**src/rtl/tx_arbiter.sv**
```systemverilog
// Round-robin arbiter that shares one four-phase push-synchronizer transmitter
// between NUM_SRC requesters, with a completion watchdog and transfer counter.
module tx_arbiter #(
  parameter int unsigned DATA_WIDTH = 8,
  parameter int unsigned NUM_SRC    = 4,
  parameter int unsigned TIMEOUT    = 255
) (
  input  logic                          clk,
  input  logic                          reset,
  input  logic [NUM_SRC-1:0]            src_valid,
  input  logic [NUM_SRC*DATA_WIDTH-1:0] src_data,
  output logic [NUM_SRC-1:0]            src_grant,
  output logic                          tx_v,
  output logic [DATA_WIDTH-1:0]         tx_data,
  input  logic                          tx_done,
  input  logic                          tx_ready,
  output logic                          busy,
  output logic                          timeout,
  output logic                          err,
  output logic [15:0]                   xfer_count
);

  localparam int unsigned PTR_W = (NUM_SRC > 1) ? $clog2(NUM_SRC) : 1;
  localparam int unsigned WD_W  = 16;
  localparam logic [WD_W-1:0]  WD_LAST  = WD_W'(TIMEOUT - 1);
  localparam logic [PTR_W-1:0] LAST_SRC = PTR_W'(NUM_SRC - 1);

  typedef enum logic [1:0] {IDLE, ISSUE, WAIT_DONE, WAIT_READY} state_t;

  state_t                state;
  logic [PTR_W-1:0]      ptr;
  logic [WD_W-1:0]       wdog;
  logic [PTR_W-1:0]      win_idx;
  logic                  win_found;
  logic [PTR_W:0]        cand;
  logic [DATA_WIDTH-1:0] win_data;

  // First pending source at or above ptr, wrapping past NUM_SRC-1.
  always_comb begin
    win_found = 1'b0;
    win_idx   = '0;
    cand      = '0;
    for (int unsigned k = 0; k < NUM_SRC; k++) begin
      cand = {1'b0, ptr} + (PTR_W+1)'(k);
      if (cand >= (PTR_W+1)'(NUM_SRC)) cand = cand - (PTR_W+1)'(NUM_SRC);
      if (!win_found && src_valid[cand[PTR_W-1:0]]) begin
        win_found = 1'b1;
        win_idx   = cand[PTR_W-1:0];
      end
    end
  end

  always_comb begin
    win_data = '0;
    for (int unsigned i = 0; i < NUM_SRC; i++) begin
      if (win_idx == PTR_W'(i)) win_data = src_data[i*DATA_WIDTH +: DATA_WIDTH];
    end
  end

  // Sequencer; grant and tx_v are raised on the arbitration edge so they sit in ISSUE.
  always_ff @(posedge clk or negedge reset) begin
    if (!reset) begin
      state      <= IDLE;
      ptr        <= '0;
      wdog       <= '0;
      tx_v       <= 1'b0;
      tx_data    <= '0;
      src_grant  <= '0;
      busy       <= 1'b0;
      timeout    <= 1'b0;
      err        <= 1'b0;
      xfer_count <= '0;
    end else begin
      tx_v      <= 1'b0;
      src_grant <= '0;
      timeout   <= 1'b0;
      case (state)
        IDLE: begin
          if (tx_ready && win_found) begin
            state     <= ISSUE;
            tx_data   <= win_data;
            tx_v      <= 1'b1;
            src_grant <= NUM_SRC'(1) << win_idx;
            ptr       <= (win_idx == LAST_SRC) ? '0 : win_idx + PTR_W'(1);
            busy      <= 1'b1;
          end
        end
        ISSUE: begin
          state <= WAIT_DONE;
          wdog  <= '0;
        end
        WAIT_DONE: begin
          // Completion beats a coincident watchdog expiry.
          if (tx_done) begin
            state <= WAIT_READY;
            wdog  <= '0;
            if (xfer_count != 16'hFFFF) xfer_count <= xfer_count + 16'd1;
          end else if (wdog == WD_LAST) begin
            timeout <= 1'b1;
            err     <= 1'b1;
            wdog    <= '0;
          end else begin
            wdog <= wdog + WD_W'(1);
          end
        end
        WAIT_READY: begin
          if (tx_ready) begin
            state <= IDLE;
            busy  <= 1'b0;
          end
        end
        default: begin
          state <= IDLE;
          busy  <= 1'b0;
        end
      endcase
    end
  end

endmodule

```
**config.mk**
```make
export PLATFORM = asap7
export DESIGN_NAME = tx_arbiter
export DESIGN_NICKNAME = d
export VERILOG_FILES = /design/src/rtl/tx_arbiter.sv
export SDC_FILE = /design/constraint.sdc
export NUM_CORES = 1
export LEC_CHECK = 0
export ABC_AREA = 1
export BUFFER_PORTS_ARGS = -buffer_cell BUFx2_ASAP7_75t_R
export CORE_MARGIN = 2
export CORE_UTILIZATION = 55
export CORNER = TC
export CTS_BUF_LIST = BUFx4_ASAP7_75t_R
export DETAILED_ROUTE_END_ITERATION = 10
export HOLD_SLACK_MARGIN = 10.0
export MAX_ROUTING_LAYER = M5
export PLACE_DENSITY = 0.79
export SLEW_MARGIN = 10
export SYNTH_ARGS = -nofsm -noshare
export SYNTH_HDL_FRONTEND = slang
export SYNTH_SLANG_ARGS = --single-unit
```
**constraint.sdc**
```tcl
# times in ps, capacitances in fF
create_clock -name clk -period 970 [get_ports clk]
set_input_delay 48.5 -clock clk [delete_from_list [all_inputs] [get_ports clk]]
set_output_delay 48.5 -clock clk [all_outputs]
set_load 0.5 [all_outputs]
```
; ---- Word-level counts from Yosys, hierarchy flattened
; Index checks and enable logic that the tools add are counted.
[classes]
bitwise = 1
n_mul = 0
magnitude_cmp = 8
n_reduce_logical = 16
n_eq_ne = 11
mux = 42
div = 0
shift = 1
n_addsub = 10
[ops]
columns = operator, n
row1 = $add A16 B1 Y16 const B, 2
row2 = $mux W16, 2
row3 = $mux W8, 4
row4 = $pmux W16 S2, 1
row5 = $mux W2, 12
row6 = $eq A16 B8 Y1 const B, 1
row7 = $ne A16 B16 Y1 const B, 1
row8 = $mux W1, 15
row9 = $lt A2 B3 Y1 const B, 4
row10 = $reduce_and A3 Y1, 4
row11 = $ge A3 B3 Y1 const B, 3
row12 = $bmux W1 S2, 4
row13 = $eq A2 B2 Y1 const B, 4
row14 = $mux W4, 2
row15 = $pmux W2 S4, 1
row16 = $sub A2 B1 Y2 const B, 4
row17 = $add A2 B2 Y3 const B, 2
row18 = $ne A2 B2 Y1 const B, 3
row19 = $eq A2 B1 Y1 const B, 2
row20 = $logic_and A1 B1 Y1, 4
row21 = $logic_not A2 Y1, 2
row22 = $reduce_bool A2 Y1, 2
row23 = $shl A1 B2 Y4 const A, 1
row24 = $add A2 B1 Y3 const B, 1
row25 = other kinds (6), 8
[totals]
mem_count = 0
rom_bits = 0
ram_bits = 0
wordCells = 99
output_inout_bits = 32
register_bits = 52
latchBits = 0

; ---- Longest topological paths before layout
; Gate-level depths: netlist of run 1.
[depth]
word_depth = 19
ltp_mapped = 13

; ---- Worst setup path after synthesis of run 1
; Ideal clock, no wire load.
[synth_path]
path_kind = register to register
start = reg xfer_count[1]
end = reg xfer_count[2]
t_arrival_ps = 321.6
synth_period_minus_slack_ps = 350.3
required_ps = 941.4
path_stages_with_launch = 13
path_slack_ps = 619.7
n_path_buf = 2
path_cell_list = DFFASRHQNx1 > NOR2x2 > NAND2x2 > NOR2x1 > AND2x2 > NAND3x1 > NOR2x1 > NAND2x1 > OA21x2 > BUFx6f > BUFx6f > NAND2x1 > OAI21x1
[synth_via]
elab_chain_cells = 2
[synth_rtl]
columns = item, line
row1 = "start, declared", 20  ; output logic [15:0] xfer_count
row2 = "start signal, assigned", 97  ; if (xfer_count != 16'hFFFF) xfer_count <= xfer_count + 16'd1;
row3 = branches (longest 2 deep; another with $add A16 B1 Y16), n/a
; Parallel ways; which one is timed is not known.
; A chain may end at the register's enable or synchronous reset.

; ---- Worst setup path in the final report of run 1
[layout_path]
start = reg ptr[0]
end = reg ptr[1]
[layout_via]
elab_chain_cells = 16
[layout_rtl]
columns = item, line
row1 = "start, declared", 31  ; logic [PTR_W-1:0] ptr;
row2 = "start signal, assigned", 84  ; ptr <= (win_idx == LAST_SRC) ? '0 : win_idx + PTR_W'(1);
row3 = branches (longest 16 deep; another with $add A2 B1 Y3), n/a
; Parallel ways; which one is timed is not known. The select of a mux whose other input is x is not followed.

==> results of run 1 <==
[registers in the layout, summed over array words and instances (netlist names)]
name,cells
wdog,16
xfer_count,16
tx_data,8
src_grant,4
ptr,2
state,2
busy,1
err,1
timeout,1
tx_v,1
[layout make-up]
| cell class | instances | area (um^2) | share of cell area [%] |
|---|---|---|---|
| tap | 72 | 2.10 | 3.26 |
| multi-input combinational | 280 | 30.3 | 47.0 |
| clock buffer | 6 | 0.612 | 0.950 |
| timing repair buffer | 77 | 5.61 | 8.70 |
| clock inverter | 2 | 0.146 | 0.226 |
| tie | 52 | 2.27 | 3.53 |
| inverter | 84 | 3.73 | 5.79 |
| sequential | 52 | 19.7 | 30.6 |
[power groups by stage]
stage | combinational (uW) | sequential [uW] | clock [uW]
after floorplan | 240 | 87.8 | 0
after global placement | 250 | 95.3 | 0
after detailed placement | 253 | 95.9 | 0
after CTS | 253 | 94.1 | 32.7
after global routing | 267 | 95.7 | 34.4
final | 251 | 93.9 | 32.1
[how the worst max path moves through the flow]
stage,start,slack (ps),cells after the start,endpoint
floorplan,xfer_count[1],620,12,xfer_count[2]
global placement,ptr[0],442,11,tx_data[6]
detailed placement,ptr[0],431,11,tx_data[4]
CTS,ptr[0],431,11,ptr[1]
global route,ptr[0],406,11,ptr[1]
finish,ptr[0],430,11,ptr[1]
[worst max-delay path, stage by stage (launching register included)]
cell	delay (ps)
DFFASRHQNx1	133
INVx4	41
NAND2x1	22
NAND2x1	22
NOR2x1	23
NAND2x1	25
NOR2x1	19
OAI21x1	114
NAND2x1	46
INVx1	36
OAI21x1	17
OAI21x1	13
[logic make-up (layout without fill, tap and decap cells)]
family | after synthesis | after routing
AOI/OAI and AO/OA | 66 | 66
xor gates and xnor gates | 20 | 20
buffers and inverters | 97 | 169
DFF | 52 | 52
other | 1 | 52
and+or+nand+nor | 194 | 194
[per-stage QoR]
stage	utilization [%]	area [um^2]	setup WS, ps
floorplan	-	57.6	620
global placement	65.5	63.3	442
detailed placement	65.5	63.3	431
CTS	66.8	64.5	431
global route	66.8	64.5	406
finish	66.8	64.5	430
[cell usage in the layout, fill, tap and decap left out]
| cell | instances |
|---|---|
| AND2x2 | 11 |
| OAI21x1 | 27 |
| INVx2 | 2 |
| OAI22x1 | 5 |
| NAND2x2 | 3 |
| TIEHIx1 | 52 |
| BUFx2 | 77 |
| AO21x1 | 5 |
| INVx4 | 2 |
| NAND2x1 | 66 |
| OR3x1 | 6 |
| DFFASRHQNx1 | 52 |
| NOR3x1 | 17 |
| XNOR2x2 | 2 |
| INVx1 | 82 |
| BUFx4 | 6 |
| AOI21x1 | 23 |
| OR4x1 | 5 |
| NAND3x1 | 12 |
| AND3x1 | 16 |
| NOR2x2 | 2 |
| XOR2x2 | 18 |
| NOR2x1 | 56 |
| AO22x1 | 1 |
| OA21x2 | 5 |
[routing by layer]
layer  part of all wire [%]  up-vias  routed length [um]
M1                        -     1516                   -
M2                       36     1931                 349
M3                       51      156                 497
M4                      9.0       43                  88
M5                      4.9        0                  48
M6                        0        0                   0
M7                        0        -                   0
[repair_timing]
action                                 CTS  global route
endpoints found under the hold margin    6             0
hold buffers                             6             0
gates resized for setup                  0             0
==> impl_metrics.json, run 1 <==
{
  "peakVddDrop_uv": 2160,
  "synth_top_area_share_pct": 35.6,
  "slew_violations": 0,
  "synth-async-reset-ratio_pct": 100,
  "areaGrowthSynthToFinish_pct": 16.4,
  "grt_util_m2_pct": 12.9,
  "drive_gt1_share_pct": 23.1,
  "crit_required_ps": 1009,
  "gp_congestion": 0.604,
  "netlist_top_cells_count": "INVx1, NAND2x1, NOR2x1",
  "whs_endpoint": "state[1]",
  "power.internal_uw": 175,
  "syn_area_per_cell_um2": 0.129,
  "cts-htree-levels": 2,
  "dp.cells": 611,
  "clockPowerShare_pct": 8.5,
  "post-route-period-util_pct": 55.7,
  "rows": 36,
  "wl_per_cell_um": 1.57,
  "min_path_cells": 3,
  "fillers": 566,
  "ant_nets": 0,
  "ys_seq_area_share_pct": 35.6,
  "grt_pass1_wl_um": 1650,
  "cts_tree": "done",
  "rsz0062_at_grt": "false",
  "port_buffers": 71,
  "worst-r2r-setup-slack_ps": 430,
  "crit_fanout": 21,
  "min_from": "tx_ready",
  "skew_ps": 4.94,
  "cp.arrival_ps": 579,
  "synth_warnings": 1,
  "diodes": 0,
  "cts_buffer_depth": 2,
  "grt_pass1_vias": 3574,
  "fmax_ghz": 1.85,
  "cts_root_buf": "BUFx4",
  "cts_setup_buffers": 0,
  "relSlewSlack_pct": 20.6,
  "switchingPower_uw": 202,
  "synth_top_area_cell": "DFFASRHQNx1",
  "ys_types": 28,
  "yosys.area_share.simple_pct": 35.1,
  "critical_path_class": "flip-flop to flip-flop",
  "start_util_pct": 57.4,
  "drc": 0,
  "die_x_um": 14.0,
  "final.min_clock_period_ps": 540,
  "grt_max_degree": 53,
  "power_frac_comb_pct": 66.6,
  "cts_made_buffers": 5,
  "r2r_end": "ptr[1]",
  "core_um2": 96.6,
  "holdWs_ps": 17.5,
  "power_leakage_uw": 0.0422,
  "synth_comb_area_leader": "simple AND/OR/NAND/NOR gates",
  "cp-end-kind": "flip-flop",
  "cap_viol_max_count": 0,
  "netSwitchingFraction_pct": 53.5,
  "viasPerCell": 5.83,
  "setup_viol": 0,
  "die_y_um": 14.0,
  "m4_usage_pct": 2.45,
  "synthAdderAreaFrac_pct": 0,
  "grtUsageTotal_pct": 8.11,
  "detailed_place_hpwl_um": 806,
  "timing.rr.start": "ptr[0]",
  "yosys-top-cells-area": "DFFASRHQNx1, NAND2x1, NOR2x1",
  "holdCritPathClass": "input pin to flip-flop",
  "synth_ff_type": "DFFASRHQNx1",
  "dieArea_um2": 197,
  "syn_inst": 430,
  "clock-sinks": 52,
  "final_cell_count_no_fill": 625,
  "r2r_cells": 11,
  "yosysMostFrequentCell": "INVx1",
  "gr-usage-m3_pct": 13.0,
  "synth_compound_area_share_pct": 13.8,
  "drt_wl_total_um": 983,
  "seqPwrFrac_pct": 24.9,
  "worst_setup_path_start_kind": "flip-flop",
  "p_total_uw": 377,
  "finalHoldViolations": 0,
  "tightest_slew_ps": 254,
  "path_clk_slew_ps": 26,
  "p_per_area_nw_per_um2": 5850,
  "top_usage_layer": "M3",
  "synth_xor_area_share_pct": 5.79,
  "fin_nets": 592,
  "drtPass1Iterations": 2,
  "ioPinCount": 72,
  "status": "finished clean",
  "num_vias": 3646,
  "overflow": 0,
  "finalSetupTns_ps": 0,
  "clock_latency_ps": 59,
  "syn_area_um2": 55.4,
  "ys_seq_elements": 52,
  "drt-initial-drc-count": 64
}
Power figures use the tool's default switching activity.
==> run 2: changes to the inputs <==
==> constraint.sdc (replaced) <==
# times in ps, capacitances in fF
create_clock -name clk -period 540 [get_ports clk]
set_input_delay 27 -clock clk [delete_from_list [all_inputs] [get_ports clk]]
set_output_delay 27 -clock clk [all_outputs]
set_load 0.5 [all_outputs]
==> impl_metrics.json, run 2 (synthesis results as in run 1) <==
{
  "fin_ws_ps": 96.7,
  "final_cell_mix": "BUFx2, INVx1, NAND2x1",
  "r2r_end": "tx_data[6]",
  "ant_nets": 0,
  "areaGrowthSynthToFinish_pct": 19.2,
  "relSlewSlack_pct": 27.3,
  "crit_required_ps": 587,
  "critical_path_class": "flip-flop to flip-flop",
  "pre_cts_ws_ps": 117,
  "grtUsageTotal_pct": 8.31,
  "diodes": 0,
  "num_vias": 3780,
  "core_um2": 96.6,
  "gp_congestion": 0.623,
  "drt_wl_total_um": 999,
  "post-route-period-util_pct": 82.1,
  "grt_max_degree": 53,
  "setup_viol": 0,
  "holdWs_ps": 6.75,
  "cts-htree-levels": 2,
  "skew_ps": 4.71,
  "ioPinCount": 72,
  "seqPwrFrac_pct": 23.2,
  "die_x_um": 14.0,
  "cp.arrival_ps": 490,
  "wl_per_cell_um": 1.55,
  "cts_made_buffers": 5,
  "endpoint": "tx_data[6]",
  "fmax_ghz": 2.26,
  "power_leakage_uw": 0.0438,
  "fin_nets": 613,
  "cap_viol_max_count": 0,
  "drt-initial-drc-count": 55,
  "final.min_clock_period_ps": 443,
  "cts_tree": "done",
  "drtPass1Iterations": 3,
  "switchingPower_uw": 371,
  "place_area_um2": 63.6,
  "die_y_um": 14.0,
  "crit_start": "ptr[0]",
  "cts-resized-gates": 0,
  "power_frac_comb_pct": 68.7,
  "path_clk_slew_ps": 30,
  "fillers": 562,
  "overflow": 0,
  "netSwitchingFraction_pct": 53.3,
  "crit_fanout": 16,
  "layout_commonest_cell": "BUFx2",
  "power.internal_uw": 325,
  "finalSetupTns_ps": 0,
  "peakVddDrop_uv": 3950,
  "port_buffers": 71,
  "cts_root_buf": "BUFx4",
  "r2r_cells": 14,
  "worst-r2r-setup-slack_ps": 97,
  "cp-end-kind": "flip-flop",
  "rows": 36,
  "timing.rr.start": "ptr[0]",
  "worst_setup_path_start_kind": "flip-flop",
  "status": "finished clean",
  "grt_pass1_wl_um": 1700,
  "viasPerCell": 5.85,
  "finalHoldViolations": 0,
  "cts_setup_buffers": 0,
  "tightest_slew_ps": 233,
  "p_per_area_nw_per_um2": 10600,
  "grt_pass1_vias": 3718,
  "slew_violations": 0,
  "drc": 0,
  "holdCritPathClass": "input pin to asynchronous set/reset pin",
  "drive_gt1_share_pct": 26.0,
  "rsz0062_at_grt": "false",
  "dieArea_um2": 197,
  "cts_buffer_depth": 2,
  "top_regs": "wdog: 16 flops, xfer_count: 16 flops, tx_data: 8 flops",
  "clock_latency_ps": 60,
  "detailed_place_hpwl_um": 802,
  "clock-sinks": 52,
  "fin_area_um2": 66.0,
  "start_util_pct": 57.4,
  "clockPowerShare_pct": 8.1
}
==> run 2: changes by cell type in the layout (fill, tap and decap cells not counted) <==
cell	change
BUFx2	+18
INVx3	+1
BUFx3	+3
BUFx4	-1
==> run 2: critical path, cell delays in order (launching register included) <==
cell and delay (ps):
DFFASRHQNx1 60, BUFx3 41, INVx4 26, NAND2x1 18
NAND2x1 20, NOR2x1 22, NAND2x1 25, NOR2x1 19
OAI21x1 38, BUFx3 56, NAND2x2 24, NOR2x1 20
NOR3x1 17, AOI21x1 14, BUFx2 19
==> run 2: cell type report <==
| class | count | area (um^2) | share of cell area (%) |
|---|---|---|---|
| Inverter | 84 | 3.73 | 5.65 |
| Multi-Input combinational cell | 280 | 30.3 | 45.9 |
| Tap cell | 72 | 2.10 | 3.18 |
| Timing Repair Buffer | 98 | 7.19 | 10.9 |
| Sequential cell | 52 | 19.7 | 29.9 |
| Tie cell | 52 | 2.27 | 3.44 |
| Clock inverter | 3 | 0.219 | 0.331 |
| Clock buffer | 5 | 0.510 | 0.773 |
==> run 2: worst min-delay path by stage <==
stage,cells after the start,end,slack [ps]
2_1_floorplan,0,busy,6
3_3_place_gp,3,tx_data[6],55
3_5_place_dp,3,tx_data[0],55
4_1_cts,4,err,12
5_1_grt,4,timeout,11
6_report,1,xfer_count[4],7
==> run 2: repair_timing <==
item | CTS | global route
endpoints found under the setup margin | 0 | 0
hold buffers | 24 | 0
endpoints found under the hold margin | 9 | 0
==> run 2: metal layers <==
metal	up-vias	share of wire, %	track usage, %	wire [um]
M1	1558	-	-	-
M6	0	0	-	0
M7	-	0	-	0
M4	44	7.9	2.13	79
M2	2025	36	13.2	360
M5	0	4.9	2.14	49
M3	153	51	13.5	511
==> run 2: power groups by stage <==
stage	combinational (uW)	clock, uW	sequential [uW]
floorplan	430	0	158
global route	508	60.4	164
detailed placement	465	0	165
global placement	459	0	164
finish	479	56.4	161
CTS	482	57.4	162
==> run 2: through the flow <==
stage	instances	util, %	total power (uW)
after floorplan	481	-	588
after global placement	614	65.8	624
after detailed placement	614	65.8	630
after CTS	646	68.4	701
after global routing	646	68.4	732
final	646	68.4	697
==> run 3: changes to the inputs <==
--- a/config.mk
+++ b/config.mk
@@ -5,16 +5,16 @@
 export SDC_FILE = /design/constraint.sdc
 export NUM_CORES = 1
 export LEC_CHECK = 0
-export ABC_AREA = 1
+export ABC_AREA = 0
 export BUFFER_PORTS_ARGS = -buffer_cell BUFx2_ASAP7_75t_R
 export CORE_MARGIN = 2
-export CORE_UTILIZATION = 55
+export CORE_UTILIZATION = 52
 export CORNER = TC
 export CTS_BUF_LIST = BUFx4_ASAP7_75t_R
 export DETAILED_ROUTE_END_ITERATION = 10
 export HOLD_SLACK_MARGIN = 10.0
 export MAX_ROUTING_LAYER = M5
-export PLACE_DENSITY = 0.79
+export PLACE_DENSITY = 0.8
 export SLEW_MARGIN = 10
 export SYNTH_ARGS = -nofsm -noshare
 export SYNTH_HDL_FRONTEND = slang
==> constraint.sdc (replaced) <==
# times in ps, capacitances in fF
create_clock -name clk -period 361 [get_ports clk]
set_input_delay 18.05 -clock clk [delete_from_list [all_inputs] [get_ports clk]]
set_output_delay 18.05 -clock clk [all_outputs]
set_load 0.5 [all_outputs]
==> impl_metrics.json, run 3 <==
{
  "final_util_pct": 66.4,
  "cts-htree-levels": 2,
  "switchingPower_uw": 265,
  "cts_made_buffers": 5,
  "num_vias": 3672,
  "top_regs": "wdog: 16 flops, xfer_count: 16 flops, tx_data: 8 flops",
  "path_clk_slew_ps": 27,
  "drt_wl_total_um": 1000,
  "clock-sinks": 52,
  "crit_slowest_cell": "AOI211x1",
  "die_y_um": 13.7,
  "post-route-period-util_pct": 96.3,
  "cts_root_buf": "BUFx4",
  "finalHoldViolations": 0,
  "cts_buffer_depth": 2,
  "viasPerCell": 6.73,
  "cap_viol_max_count": 0,
  "diodes": 0,
  "final_cell_mix": "BUFx2, DFFASRHQNx1, TIEHIx1",
  "wl_per_cell_um": 1.83,
  "setup_viol": 0,
  "p_per_area_nw_per_um2": 11600,
  "grtUsageTotal_pct": 8.33,
  "layout_commonest_cell": "BUFx2",
  "ys_seq_elements": 52,
  "endpoint": "tx_data[6]",
  "cts-resized-gates": 0,
  "start_util_pct": 53.9,
  "netSwitchingFraction_pct": 37.7,
  "syn_area_um2": 49.0,
  "grt_pass1_vias": 3432,
  "overflow": 0,
  "rows": 35,
  "crit_fanout": 11,
  "path_cells": "INVx1 > AO21x1 > AOI211x1 > AND2x2 > OA31x2 > BUFx2",
  "power.internal_uw": 437,
  "skew_ps": 3.60,
  "cp.arrival_ps": 403,
  "areaGrowthSynthToFinish_pct": 23.1,
  "detailed_place_hpwl_um": 799,
  "drc": 0,
  "power_frac_comb_pct": 55.5,
  "drtPass1Iterations": 4,
  "relSlewSlack_pct": 29.1,
  "worst-r2r-setup-slack_ps": 13,
  "synth_ff_type": "DFFASRHQNx1",
  "peakVddDrop_uv": 3390,
  "port_buffers": 71,
  "drive_gt1_share_pct": 43.1,
  "yosys-top-cells-area": "DFFASRHQNx1, OA31x2, AND2x2",
  "ys_types": 29,
  "crit_required_ps": 416,
  "crit_start": "ptr[1]",
  "synth_warnings": 1,
  "holdCritPathClass": "input pin to asynchronous set/reset pin",
  "synth-async-reset-ratio_pct": 100,
  "status": "finished clean",
  "netlist_top_cells_count": "DFFASRHQNx1, INVx1, AND2x2",
  "synth_top_area_cell": "DFFASRHQNx1",
  "grt_max_degree": 53,
  "seqPwrFrac_pct": 32.1,
  "drt-initial-drc-count": 159,
  "rsz0062_at_grt": "false",
  "final.min_clock_period_ps": 348,
  "critPathMaxStageDelay_ps": 85,
  "worst_setup_path_start_kind": "flip-flop",
  "syn_area_per_cell_um2": 0.148,
  "finalSetupTns_ps": 0,
  "timing.rr.start": "ptr[1]",
  "cts_tree": "done",
  "ioPinCount": 72,
  "die_x_um": 13.7,
  "power_leakage_uw": 0.0410,
  "grt_pass1_wl_um": 1630,
  "tightest_slew_ps": 227,
  "syn_inst": 332,
  "fmax_ghz": 2.88,
  "clockPowerShare_pct": 12.4,
  "slew_violations": 0,
  "core_um2": 90.8,
  "r2r_cells": 6,
  "gp_congestion": 0.608,
  "clock_latency_ps": 58,
  "ys_seq_area_share_pct": 40.3,
  "cp-end-kind": "flip-flop",
  "fin_nets": 515,
  "dieArea_um2": 188,
  "synth_top_area_share_pct": 40.3,
  "ant_nets": 0,
  "critical_path_class": "flip-flop to flip-flop",
  "yosysMostFrequentCell": "DFFASRHQNx1",
  "r2r_end": "tx_data[6]"
}
## run 3: cell types whose count changed after synthesis, moves of 10 or more
cell     previous run  this run
AND2x2             11        33
AOI21x1            23         4
BUFx2               1        16
INVx1              82        44
NAND2x1            66         6
NAND3x1            12         0
NOR2x1             56         8
NOR3x1             17         0
OA211x2             0        16
OA31x2              0        21
OAI21x1            27        11
OR3x1               6        16
OR4x1               5        21
XOR2x2             18         7
## run 3: area by class of cell
cell class | count | area, um^2
fillers | 468 | 30.5
clock buffers | 7 | 0.714
clock inverters | 1 | 0.0583
repair buffers | 102 | 7.60
well taps | 70 | 2.04
flip-flops and latches | 52 | 19.7
multi-input cells | 218 | 26.0
tie cells | 52 | 2.27
inverters | 44 | 1.92
## run 3: cells by family (layout without fill, tap and decap cells)
logic type	after synthesis	count (layout)	share of synthesized area [%]
and+or+nand+nor	112	112	21.0
other	1	52	0.0893
DFF	52	52	40.3
buffers and inverters	61	154	6.61
xor gates and xnor gates	19	19	6.37
AOI/OAI and AO/OA	87	87	25.7
## run 3: how the worst min path moves through the flow
stage,end,slack (ps)
6_report,wdog[8],12
5_1_grt,tx_data[1],13
4_1_cts,tx_data[1],14
3_5_place_dp,timeout,53
3_3_place_gp,timeout,51
2_1_floorplan,busy,-3
## run 3: metrics by stage
step                      worst slack, ps  total power [uW]  hold WS [ps]  area, um^2  instances
after floorplan                      45.6               518         -3.11        51.2        383
after global placement               28.4               593          51.3        58.1        518
after detailed placement             21.6               599          52.6        58.1        518
after CTS                            18.6               703          14.3        60.3        546
after global routing                 3.42               729          12.9        60.3        546
final                                13.3               702          12.4        60.3        546
## run 3: power by group through the flow
stage / Combinational, uW / Sequential [uW] / Clock (uW)
floorplan: 285 / 233 / 0
global placement: 365 / 228 / 0
detailed placement: 370 / 230 / 0
CTS: 390 / 225 / 88.2
global route: 407 / 228 / 93.0
finish: 389 / 226 / 86.8
## run 3: routing by layer
metal	vias to the layer above	routed length, um	share of wire, %	track usage (%)
M1	1407	-	-	-
M2	2006	359	36	14.0
M3	220	481	48	12.3
M4	39	117	12	2.60
M5	0	43	4.3	2.38
M6	0	0	0	-
M7	-	0	0	-
## run 3: critical path: cells and delay by family (launching register included)
kind | cells | cell delay, ps
and+or+nand+nor | 1 | 47
DFF | 1 | 79
buffers and inverters | 2 | 55
AOI/OAI and AO/OA | 3 | 159
## run 3: timing repair
item | in CTS | in global routing
endpoints found under the hold margin | 65 | 0
endpoints found under the setup margin | 0 | 0
hold buffers | 20 | 0
setup buffers | 0 | 0
